<file path="src/rtl/power_request_ctrl_pkg.sv">
// Shared power-control package: FSM encodings and default timing constants
// (the TIME_* values are also used by the power sequencer).
package power_pkg;

  typedef enum logic [2:0] {
    IDLE_DOWN = 3'd0,
    REQ_UP    = 3'd1,
    UP        = 3'd2,
    REQ_DN    = 3'd3,
    HOLDOFF   = 3'd4
  } pwr_state_t;

  localparam logic [31:0] TIME_DEBOUNCE   = 32'd50000;
  localparam logic [31:0] TIME_LONG_PRESS = 32'd4000000;
  localparam logic [31:0] TIME_UP_TIMEOUT = 32'd200000;
  localparam logic [31:0] TIME_HOLDOFF    = 32'd1000000;

endpackage

</file>
<file path="src/rtl/power_request_ctrl_if.sv">
// Request/status bundle between the request controller (slave) and its
// environment: software strobes, fault level and sequencer handshake.
interface power_request_ctrl_if;

  logic sw_power_up;
  logic sw_power_down;
  logic fault_shutdown;
  logic power_up_done;
  logic power_down_done;
  logic power_up;
  logic power_down;
  logic fault_latched;
  logic holdoff_active;

  modport master (
    output sw_power_up, sw_power_down, fault_shutdown,
    output power_up_done, power_down_done,
    input  power_up, power_down, fault_latched, holdoff_active
  );

  modport slave (
    input  sw_power_up, sw_power_down, fault_shutdown,
    input  power_up_done, power_down_done,
    output power_up, power_down, fault_latched, holdoff_active
  );

endinterface

</file>
<file path="src/rtl/power_request_ctrl_btn.sv">
// Front-panel button: 2-flop synchroniser, debounce and press-length timer.
// Emits one-cycle short_evt (release before LONG_PRESS) and long_evt.
module btn_debounce
  import power_pkg::*;
#(
  parameter logic [31:0] DEBOUNCE_CYCLES = TIME_DEBOUNCE,
  parameter logic [31:0] LONG_PRESS      = TIME_LONG_PRESS
) (
  input  logic clk,
  input  logic reset,
  input  logic pwr_btn_n,
  output logic short_evt,
  output logic long_evt
);

  logic        sync1, sync2, btn_db;
  logic [31:0] db_cnt, press_cnt;
  logic        db_flip;

  // The raw level must disagree with btn_db for DEBOUNCE_CYCLES consecutive samples.
  assign db_flip = (sync2 != btn_db) && (db_cnt == DEBOUNCE_CYCLES - 32'd1);

  always_ff @(posedge clk) begin
    if (reset) begin
      sync1     <= 1'b1;
      sync2     <= 1'b1;
      btn_db    <= 1'b1;
      db_cnt    <= '0;
      press_cnt <= '0;
      short_evt <= 1'b0;
      long_evt  <= 1'b0;
    end else begin
      sync1     <= pwr_btn_n;
      sync2     <= sync1;
      short_evt <= 1'b0;
      long_evt  <= 1'b0;

      if (sync2 == btn_db) begin
        db_cnt <= '0;
      end else if (db_flip) begin
        db_cnt <= '0;
        btn_db <= sync2;
        if (sync2 && (press_cnt < LONG_PRESS))
          short_evt <= 1'b1;
      end else begin
        db_cnt <= db_cnt + 32'd1;
      end

      // Saturating press timer; the long event fires on the single step into saturation.
      if (!btn_db) begin
        if (press_cnt < LONG_PRESS)
          press_cnt <= press_cnt + 32'd1;
        if (press_cnt == LONG_PRESS - 32'd1)
          long_evt <= 1'b1;
      end else begin
        press_cnt <= '0;
      end
    end
  end

endmodule

</file>
<file path="src/rtl/power_request_ctrl.sv">
// Power request controller: arbitrates button/software/fault requests and drives
// one-cycle power_up/power_down strobes to the sequencer. Optional AUTO_POWER_ON_EN
// enables a one-shot power-up after the post-reset hold-off.
module power_request_ctrl
  import power_pkg::*;
#(
  parameter logic [31:0] DEBOUNCE_CYCLES = TIME_DEBOUNCE,
  parameter logic [31:0] LONG_PRESS      = TIME_LONG_PRESS,
  parameter logic [31:0] UP_TIMEOUT      = TIME_UP_TIMEOUT,
  parameter logic [31:0] HOLDOFF_CYCLES  = TIME_HOLDOFF
) (
  input  logic                 clk,
  input  logic                 reset,
  input  logic                 pwr_btn_n,
  power_request_ctrl_if.slave  bus
);

`ifdef AUTO_POWER_ON_EN
  localparam pwr_state_t  RST_STATE = HOLDOFF;
  localparam logic        RST_AUTO  = 1'b1;
  localparam logic [31:0] RST_HOLD  = HOLDOFF_CYCLES;
`else
  localparam pwr_state_t  RST_STATE = IDLE_DOWN;
  localparam logic        RST_AUTO  = 1'b0;
  localparam logic [31:0] RST_HOLD  = 32'd0;
`endif

  pwr_state_t  state, state_n;
  logic [31:0] up_tmr, up_tmr_n;
  logic [31:0] hold_tmr, hold_tmr_n;
  logic        pu_q, pu_n, pd_q, pd_n;
  logic        fault_q, fault_n;
  logic        auto_pend, auto_n;
  logic        short_evt, long_evt;
  logic        up_req, dn_req;

  btn_debounce #(
    .DEBOUNCE_CYCLES (DEBOUNCE_CYCLES),
    .LONG_PRESS      (LONG_PRESS)
  ) u_btn (
    .clk       (clk),
    .reset     (reset),
    .pwr_btn_n (pwr_btn_n),
    .short_evt (short_evt),
    .long_evt  (long_evt)
  );

  // A short press toggles: it asks for power-up everywhere except UP, where it asks for power-down.
  assign up_req = (short_evt && (state != UP)) || bus.sw_power_up;
  assign dn_req = long_evt || bus.sw_power_down || bus.fault_shutdown ||
                  (short_evt && (state == UP));

  always_ff @(posedge clk) begin
    if (reset) begin
      state     <= RST_STATE;
      up_tmr    <= '0;
      hold_tmr  <= RST_HOLD;
      pu_q      <= 1'b0;
      pd_q      <= 1'b0;
      fault_q   <= 1'b0;
      auto_pend <= RST_AUTO;
    end else begin
      state     <= state_n;
      up_tmr    <= up_tmr_n;
      hold_tmr  <= hold_tmr_n;
      pu_q      <= pu_n;
      pd_q      <= pd_n;
      fault_q   <= fault_n;
      auto_pend <= auto_n;
    end
  end

  always_comb begin
    state_n    = state;
    up_tmr_n   = up_tmr;
    hold_tmr_n = hold_tmr;
    pu_n       = 1'b0;
    pd_n       = 1'b0;
    fault_n    = fault_q || bus.fault_shutdown;
    auto_n     = auto_pend;

    unique case (state)
      IDLE_DOWN: begin
        // dn_req covers fault_shutdown, so a present fault blocks power-up here.
        if (up_req && !dn_req) begin
          state_n  = REQ_UP;
          pu_n     = 1'b1;
          up_tmr_n = '0;
          fault_n  = 1'b0;
        end
      end
      REQ_UP: begin
        if (dn_req) begin
          state_n = REQ_DN;
          pd_n    = 1'b1;
        end else if (bus.power_up_done) begin
          state_n = UP;
        end else if (up_tmr == UP_TIMEOUT - 32'd1) begin
          state_n = REQ_DN;
          pd_n    = 1'b1;
          fault_n = 1'b1;
        end else begin
          up_tmr_n = up_tmr + 32'd1;
        end
      end
      UP: begin
        // Losing power-good while up is handled as a fault shutdown.
        if (!bus.power_up_done) begin
          state_n = REQ_DN;
          pd_n    = 1'b1;
          fault_n = 1'b1;
        end else if (dn_req) begin
          state_n = REQ_DN;
          pd_n    = 1'b1;
        end
      end
      REQ_DN: begin
        if (bus.power_down_done) begin
          state_n    = HOLDOFF;
          hold_tmr_n = HOLDOFF_CYCLES;
        end
      end
      HOLDOFF: begin
        if (hold_tmr == 32'd0) begin
          auto_n = 1'b0;
          if (auto_pend && !dn_req) begin
            state_n  = REQ_UP;
            pu_n     = 1'b1;
            up_tmr_n = '0;
            fault_n  = 1'b0;
          end else begin
            state_n = IDLE_DOWN;
          end
        end else begin
          hold_tmr_n = hold_tmr - 32'd1;
        end
      end
      default: state_n = IDLE_DOWN;
    endcase
  end

  assign bus.power_up       = pu_q;
  assign bus.power_down     = pd_q;
  assign bus.fault_latched  = fault_q;
  assign bus.holdoff_active = (state == HOLDOFF);

endmodule

</file>
<file path="src/flat_wrapper.sv">
// flat-port wrapper written by rule: the top's interface ports become plain ports
module power_request_ctrl_flat import power_pkg::*;
#(
  parameter logic [31:0] DEBOUNCE_CYCLES = TIME_DEBOUNCE,
  parameter logic [31:0] LONG_PRESS      = TIME_LONG_PRESS,
  parameter logic [31:0] UP_TIMEOUT      = TIME_UP_TIMEOUT,
  parameter logic [31:0] HOLDOFF_CYCLES  = TIME_HOLDOFF
)
  (clk, reset, pwr_btn_n, bus_sw_power_up, bus_sw_power_down, bus_fault_shutdown, bus_power_up_done, bus_power_down_done, bus_power_up, bus_power_down, bus_fault_latched, bus_holdoff_active);
  power_request_ctrl_if bus_i ();
  input  logic clk;
  input  logic reset;
  input  logic pwr_btn_n;
  input wire logic [$bits(bus_i.sw_power_up)-1:0] bus_sw_power_up;
  input wire logic [$bits(bus_i.sw_power_down)-1:0] bus_sw_power_down;
  input wire logic [$bits(bus_i.fault_shutdown)-1:0] bus_fault_shutdown;
  input wire logic [$bits(bus_i.power_up_done)-1:0] bus_power_up_done;
  input wire logic [$bits(bus_i.power_down_done)-1:0] bus_power_down_done;
  output wire logic [$bits(bus_i.power_up)-1:0] bus_power_up;
  output wire logic [$bits(bus_i.power_down)-1:0] bus_power_down;
  output wire logic [$bits(bus_i.fault_latched)-1:0] bus_fault_latched;
  output wire logic [$bits(bus_i.holdoff_active)-1:0] bus_holdoff_active;
  assign bus_i.sw_power_up = bus_sw_power_up;
  assign bus_i.sw_power_down = bus_sw_power_down;
  assign bus_i.fault_shutdown = bus_fault_shutdown;
  assign bus_i.power_up_done = bus_power_up_done;
  assign bus_i.power_down_done = bus_power_down_done;
  assign bus_power_up = bus_i.power_up;
  assign bus_power_down = bus_i.power_down;
  assign bus_fault_latched = bus_i.fault_latched;
  assign bus_holdoff_active = bus_i.holdoff_active;
  power_request_ctrl #(.DEBOUNCE_CYCLES(DEBOUNCE_CYCLES), .LONG_PRESS(LONG_PRESS), .UP_TIMEOUT(UP_TIMEOUT), .HOLDOFF_CYCLES(HOLDOFF_CYCLES)) u_core (.clk(clk), .reset(reset), .pwr_btn_n(pwr_btn_n), .bus(bus_i));
endmodule
</file>
<file path="config.mk">
export PLATFORM = ihp-sg13g2
export DESIGN_NAME = power_request_ctrl_flat
export DESIGN_NICKNAME = d
export VERILOG_FILES = /design/src/rtl/power_request_ctrl_pkg.sv /design/src/rtl/power_request_ctrl_if.sv /design/src/rtl/power_request_ctrl_btn.sv /design/src/rtl/power_request_ctrl.sv /design/src/flat_wrapper.sv
export SDC_FILE = /design/constraint.sdc
export NUM_CORES = 1
export LEC_CHECK = 0
export BUFFER_PORTS_ARGS = -buffer_cell sg13g2_buf_1
export CORE_ASPECT_RATIO = 1.4
export CORE_UTILIZATION = 55
export CTS_CLUSTER_DIAMETER = 200
export DETAILED_ROUTE_END_ITERATION = 12
export PLACE_DENSITY = 0.73
export SYNTH_ARGS = -nofsm -noshare
export SYNTH_HDL_FRONTEND = slang
export SYNTH_SLANG_ARGS = --single-unit
</file>
<file path="constraint.sdc">
create_clock -name clk -period 3.9 [get_ports clk]
set_input_delay 0.975 -clock clk [delete_from_list [all_inputs] [get_ports clk]]
set_output_delay 0.975 -clock clk [all_outputs]
set_load 0.01 [all_outputs]
</file>
==> results of run 1 <==
[worst max-delay path by stage]
stage | startpoint | to | slack, ns | depth (start not counted)
final | bus_fault_shutdown | u_core.up_tmr[5] | 1.87 | 7
after global routing | u_core.state[1] | bus_holdoff_active | 1.78 | 4
after CTS | u_core.state[1] | bus_holdoff_active | 1.89 | 4
after detailed placement | bus_fault_shutdown | u_core.up_tmr[5] | 1.55 | 7
after global placement | bus_fault_shutdown | u_core.up_tmr[5] | 1.57 | 7
after floorplan | bus_fault_shutdown | u_core.up_tmr[17] | 1.76 | 8
[stage by stage]
stage	power, mW	std cells
2_1_floorplan	2.01	969
3_3_place_gp	2.02	963
3_5_place_dp	2.02	963
4_1_cts	3.75	1023
5_1_grt	3.84	1023
6_report	3.74	1023
[worst max-delay path, cell delays in order]
cell and delay [ns]:
buf_1 0.08, nor4_2 0.26, nand3_1 0.15, o21ai_1 0.25, buf_1 0.21, nand4_1 0.17, mux2_1 0.16
[metal layers]
layer	wire, um	up-vias
Metal3	8510	92
Metal5	0	-
Metal2	11600	2597
Metal4	697	0
Metal1	-	3244
[state kept, by name, indices dropped and copies added (netlist names)]
name                      count
u_core.hold_tmr              32
u_core.u_btn.db_cnt          32
u_core.u_btn.press_cnt       32
u_core.up_tmr                32
u_core.state                  3
u_core.bus.fault_latched      1
u_core.bus.power_down         1
u_core.bus.power_up           1
u_core.u_btn.btn_db           1
u_core.u_btn.long_evt         1
u_core.u_btn.short_evt        1
u_core.u_btn.sync1            1
u_core.u_btn.sync2            1
[kinds of logic (layout without fill, tap and decap cells)]
kind of cell	Yosys count	after routing	share of synthesized area (%)
muxes	12	12	1.59
xor gates and xnor gates	57	57	6.06
DFF	139	139	49.9
and+or+nand+nor	436	436	29.7
other	1	139	0.0531
buffers and inverters	81	135	4.97
AOI/OAI and AO/OA	105	105	7.73
[cells in the final DEF, fill, tap and decap left out, types with 20 or more instances in the layout]
cell type and count:
inv_1 35, and4_1 20, nand4_1 29, buf_1 50, nor2_1 118, tiehi 139, nor4_1 27, nand3_1 56
dfrbpq_1 139, o21ai_1 35, buf_8 33, xor2_1 38, nor3_1 20, a21oi_1 42, nand2_1 63, and2_1 37
[cell type report]
class                   count  area, sq um  share of cell area (%)
tie cells                 139         1010                    6.29
clock inverters            11         59.9                   0.373
multi-input cells         610         6160                    38.4
clock buffers              49         1500                    9.37
inverters                  25          138                   0.859
repair buffers             50          363                    2.26
flip-flops and latches    139         6810                    42.4
[where the power goes]
part / switching (mW) / total, mW / internal (mW)
sequential: 0.00333 / 1.94 / 1.94
clock: 0.506 / 1.73 / 1.22
combinational: 0.0500 / 0.0663 / 0.0162
total: 0.560 / 3.74 / 3.18
==> run summary, run 1 <==
Hold Startpoint: u_core.u_btn.press_cnt[27]
Vias in the first global route: 5881
Setup Fix Bufs, Post-CTS: 0
Share of layout cells above drive strength 1: 6.26%
Hold Path End: u_core.u_btn.press_cnt[27]
Clock sink total: 139
Die W: 168 um
Synth Register Bits: 139
Ports: 12
CTS tree: done
Mean Syn Cell Area: 16.4 sq um
Synth Warn #: 1
Synth cell types: 36
Share of Yosys cell area claimed by the top area cell type: 49.9%
Grt ovf: 0
Initial DRC count: 242
Pre-antenna DRT Iters: 4
GRT busiest layer: Metal2
Critical Path RT: 4.14 ns
Clk_skew: 0.00702 ns
FP Rows: 48
Commonest cells post-synth: dfrbpq_1, nor2_1, nand2_1
Die ar.: 0.0372 sq mm
Hold Vio Cnt, Final: 0
All-Layer GR Usage: 7.88%
Max Fclk: 492 MHz
Hold_ws: 0.270 ns
Final Max Slew Viols: 0
Violations in the final reports: max-fanout violations
Metal4 usage: 0.111%
Top cells by area, synth: dfrbpq_1, nor2_1, xor2_1, nand3_1, nand2_1
Setup Crit Path Kind: primary input to register
Worst slack at placement: 1.55 ns
Max-cap violations: 0
Antenna viol nets, final: 0
Initial antenna violation count: 0
Clk slew on worst S/H paths: 0.03 ns
Period utilisation layout: 52.1%
Routed WL: 20800 um
First-pass GRT wire length: 34800 um
Status: complete, but fails checks
Post-DP HPWL: 15200 um
Final worst slack: 1.87 ns
Final setup violating endpoints: 0
Tap Cells: 0
RSZ-0062 raised after global routing: no
CTS Hold Buffers Added: 0
Cells after synthesis: 831
Skew-Pair Late Insertion Delay: 0.36 ns
Min-Delay Path Class: register to register
Top_reg_cell synth: dfrbpq_1
WL per Instance: 20.4 um
CP max FO: 7
Root buffer cell: buf_8
Placed instance area: 0.0145 sq mm
CP endpoint kind: register
Core footprint: 0.0240 sq mm
Reg-to-Reg Start: u_core.hold_tmr[18]
Fin nets: 1022
Fin area: 0.0160 sq mm
Die span in y: 221 um
Top-count cell post-synth: dfrbpq_1
R2R setup slack: 2.11 ns
Final GP Congestion: 0.468
H-tree depth: 5
Setup TNS: 0 ns
Crit path DAT: 2.27 ns
Reg2reg end: u_core.hold_tmr[20]
DRC: 0
Register area share after synthesis: 49.9%
P&R area growth vs syn: 17.5%
ANT cells: 0
Slew margin rel.: 80.0%
# port buffers: 11
Pwr dens: 233 mW/mm^2
Synth Cell Area: 0.0137 sq mm
Final min period: 2.03 ns
FILL cells: 1191
Worst hold path depth: 1
Leading area contributor after synthesis: dfrbpq_1
GR Util Metal2: 21.0%
Leakage: 582 nW
Worst slew pin tran: 0.501 ns
Max-fanout violation count: 1
Max VDD drop: 3.93 mV
GR Util Metal3: 11.6%
Largest net degree at the start of global routing: 17
Vias: 5933
Max Root-Sink Buffers: 3
Cts repair resizes: 0
Total clock buffers created by CTS: 49
Critical Path Source Type: primary input
Via-to-Cell Ratio: 5.80
R2R depth: 6
Starting density of the core: 56.8%
Final core utilization: 66.7%
Note: power is estimated with default switching activity, not from simulation.
==> inputs of run 2 (changes only) <==
Settings changed: ABC_AREA set to 1.
Clock period 3.9 ns to 1.9 ns, I/O delays scaled along.
==> run 2 against run 1 <==
Flip-flop and latch count unchanged. Area after synthesis shrank 1.6%. Wire length grew 17%. Largest power group unchanged. The flow finishes with violations (max-fanout violations, negative setup slack).
==> run summary, run 2 <==
Pre-antenna DRT Iters: 5 (+1)
Top cells by area, synth: dfrbpq_1, nor2_1, nor3_1, nand2_1, inv_1
CTS tree: done
Reg-to-Reg Start: u_core.hold_tmr[0]
Clock sink total: 139 (unchanged)
Synth Warn #: 1 (unchanged)
Hold_ws: 0.263 ns (-0.00674 ns)
Worst Setup EP: u_core.hold_tmr[3]
Fin nets: 1371 (+34%)
Slew margin rel.: 87.3% (+7.3 points)
CP max FO: 8 (+1)
Placed instance area: 0.0156 sq mm (+8.1%)
Critical Path Source: u_core.hold_tmr[0]
Commonest cells post-synth: nor2_1, dfrbpq_1, inv_1
Leading area contributor after synthesis: dfrbpq_1
Tap Cells: 0 (unchanged)
Vias in the first global route: 6891 (+17%)
Post-DP HPWL: 15300 um (+0.83%)
Top-count cell post-synth: nor2_1
Compound-cell area share of the yosys netlist: 4.16% (-3.6 points)
Grt ovf: 0 (unchanged)
Final Max Slew Viols: 0 (unchanged)
Cells after synthesis: 927 (+12%)
Wl on Metal2: 14400 um (+24%)
Status: complete, but fails checks
Max VDD drop: 11.4 mV (+190%)
XOR/XNOR Fraction of Synth Area: 1.19% (-4.9 points)
Clk_skew: 0.00752 ns (+0.000502 ns)
Final GP Congestion: 0.466 (-0.47%)
Final core utilization: 78.4% (+12 points)
Setup Crit Path Kind: register to register
Initial DRC count: 357 (+48%)
All-Layer GR Usage: 9.02% (+1.1 points)
Max Fclk: 468 MHz
Via-to-Cell Ratio: 5.16 (-11%)
CTS Hold Buffers Added: 0 (unchanged)
ANT cells: 0 (unchanged)
CP endpoint kind: register
Register area share after synthesis: 50.7% (+0.81 points)
R2R setup slack: -0.24 ns (-2.35 ns)
Die ar.: 0.0368 sq mm (-1.3%)
Max-cap violations: 0 (unchanged)
Critical Path Source Type: register
RSZ-0062 raised after global routing: yes
Starting density of the core: 56.3% (-0.50 points)
DRC: 0 (unchanged)
Core footprint: 0.0239 sq mm (-0.72%)
Share of Yosys cell area claimed by the top area cell type: 50.7% (+0.81 points)
Pwr dens: 508 mW/mm^2 (+120%)
Mux share of post-synthesis cell area: 0% (-1.6 points)
FP Rows: 48 (unchanged)
Worst slack at placement: -0.150 ns (-1.70 ns)
Mean Syn Cell Area: 14.5 sq um (-12%)
Ports: 12 (unchanged)
Top_reg_cell synth: dfrbpq_1
Crit path DAT: 2.38 ns (+0.11 ns)
Antenna viol nets, final: 0 (unchanged)
Worst slew pin tran: 0.319 ns (-0.182 ns)
Initial antenna violation count: 0 (unchanged)
Violations in the final reports: max-fanout violations, negative setup slack
Routed WL: 24400 um (+17%)
Setup TNS: -7.42 ns (-7.42 ns)
Die W: 167 um (-0.63%)
Root buffer cell: buf_8
Hold Startpoint: u_core.u_btn.sync1
Share of layout cells above drive strength 1: 21.9% (+16 points)
# port buffers: 11 (unchanged)
Largest net degree at the start of global routing: 17 (unchanged)
Vias: 7083 (+19%)
Critical Path RT: 2.15 ns (-1.99 ns)
Fin cells: 1372 (+34%)
Max-fanout violation count: 1 (unchanged)
Hold Vio Cnt, Final: 0 (unchanged)
Clk slew on worst S/H paths: 0.02 ns (about the same)
Metal4 wire len: 1090 um (+56%)
Final worst slack: -0.236 ns (-2.10 ns)
Largest family of logic cells by synthesized area: simple AND/OR/NAND/NOR gates
Leading cell type in the layout, fill and taps excluded: buf_1
Max Root-Sink Buffers: 3 (unchanged)
Final setup violating endpoints: 45 (+45)
Synth Cell Area: 0.0134 sq mm (-1.6%)
Die span in y: 220 um (-0.68%)
Fin area: 0.0187 sq mm (+17%)
Most frequent cells in the layout: buf_1, tiehi, dfrbpq_1, inv_1, nor2_1
First-pass GRT wire length: 39600 um (+14%)
Synth cell types: 32 (-11%)
DR WL Metal3: 8810 um (+3.5%)
Leakage: 458 nW (-21%)
WL per Instance: 17.7 um (-13%)
Reg2reg end: u_core.hold_tmr[3]
Overall power: 9.51 mW (+150%)
Simple-Gate Fraction of Synth Area: 36.7% (+6.9 points)
Min-Delay Path Class: register to register
H-tree depth: 5 (unchanged)
Final min period: 2.14 ns
R2R depth: 17 (+11)
Synth Register Bits: 139 (unchanged)
Period utilisation layout: 112%
Total clock buffers created by CTS: 49 (unchanged)
Dpl cells: 1205 (+25%)
Skew-Pair Late Insertion Delay: 0.37 ns (about the same)
P&R area growth vs syn: 39.3%
run 2: cell count changes in the layout (fill, tap and decap cells not counted), sizes merged, moves of 15 or more:
cell   change
buf      +223
nor3      +89
nor2b     +33
and4      -20
nor2      +70
nor4      -15
and2      -30
xor2      -37
inv      +102
nand3     -23
a21oi     -16
nand2     +61
run 2: cell type report:
type	instances	area [sq um]
flip-flops and latches	139	6820
multi-input cells	634	6270
fillers	957	5150
repair buffers	273	2320
clock buffers	49	1500
tie cells	139	1010
inverters	127	726
clock inverters	11	59.9
run 2: worst min-delay path by stage:
stage / end / slack [ns] / cells after the start
finish: u_core.u_btn.sync2 / 0.26 / 1
global route: u_core.u_btn.sync1 / 0.26 / 2
CTS: u_core.u_btn.sync1 / 0.25 / 2
detailed placement: u_core.u_btn.sync2 / 0.26 / 1
global placement: u_core.u_btn.sync2 / 0.26 / 1
floorplan: u_core.u_btn.sync2 / 0.25 / 1
run 2: metal layers:
layer   GRT usage, %  up-vias  part of all wire, %
Metal4         0.201        2                  4.5
Metal2          25.9     3033                   59
Metal5             0        -                0.021
Metal1             -     3853                    -
Metal3          11.8      195                   36
run 2: what timing repair did:
item | CTS | global route
endpoints found under the setup margin | 68 | 97
resized for setup | 41 | 111
pin swaps | 22 | 45
setup buffers | 92 | 59
gates cloned | 0 | 0
run 2: cells by family after synthesis:
logic type / count (synthesis)
AO/OA/AOI/OAI: 58
buffers and inverters: 153
XOR/XNOR: 11
AND/OR/NAND/NOR: 565
flip-flops: 139
other: 1
run 2: critical path, cell delays in order, from the launching register on:
cell      delay (ns)
dfrbpq_2        0.18
nor2_2          0.06
nand4_1         0.14
nor3_2          0.12
nand4_1         0.15
nor3_2          0.11
nand4_1         0.17
nor3_2          0.11
nand4_1         0.20
nor3_2          0.11
nand4_1         0.18
nand2_2         0.08
nand2_2         0.07
buf_4           0.12
buf_16          0.09
nand2_2         0.03
nand2_2         0.04
nor2_2          0.05
run 2: report_power, final:
group,internal (mW),total (mW),switching (mW)
combinational,0.737,1.69,0.953
sequential,4.16,4.24,0.0786
clock,2.51,3.58,1.07
total,7.41,9.51,2.10
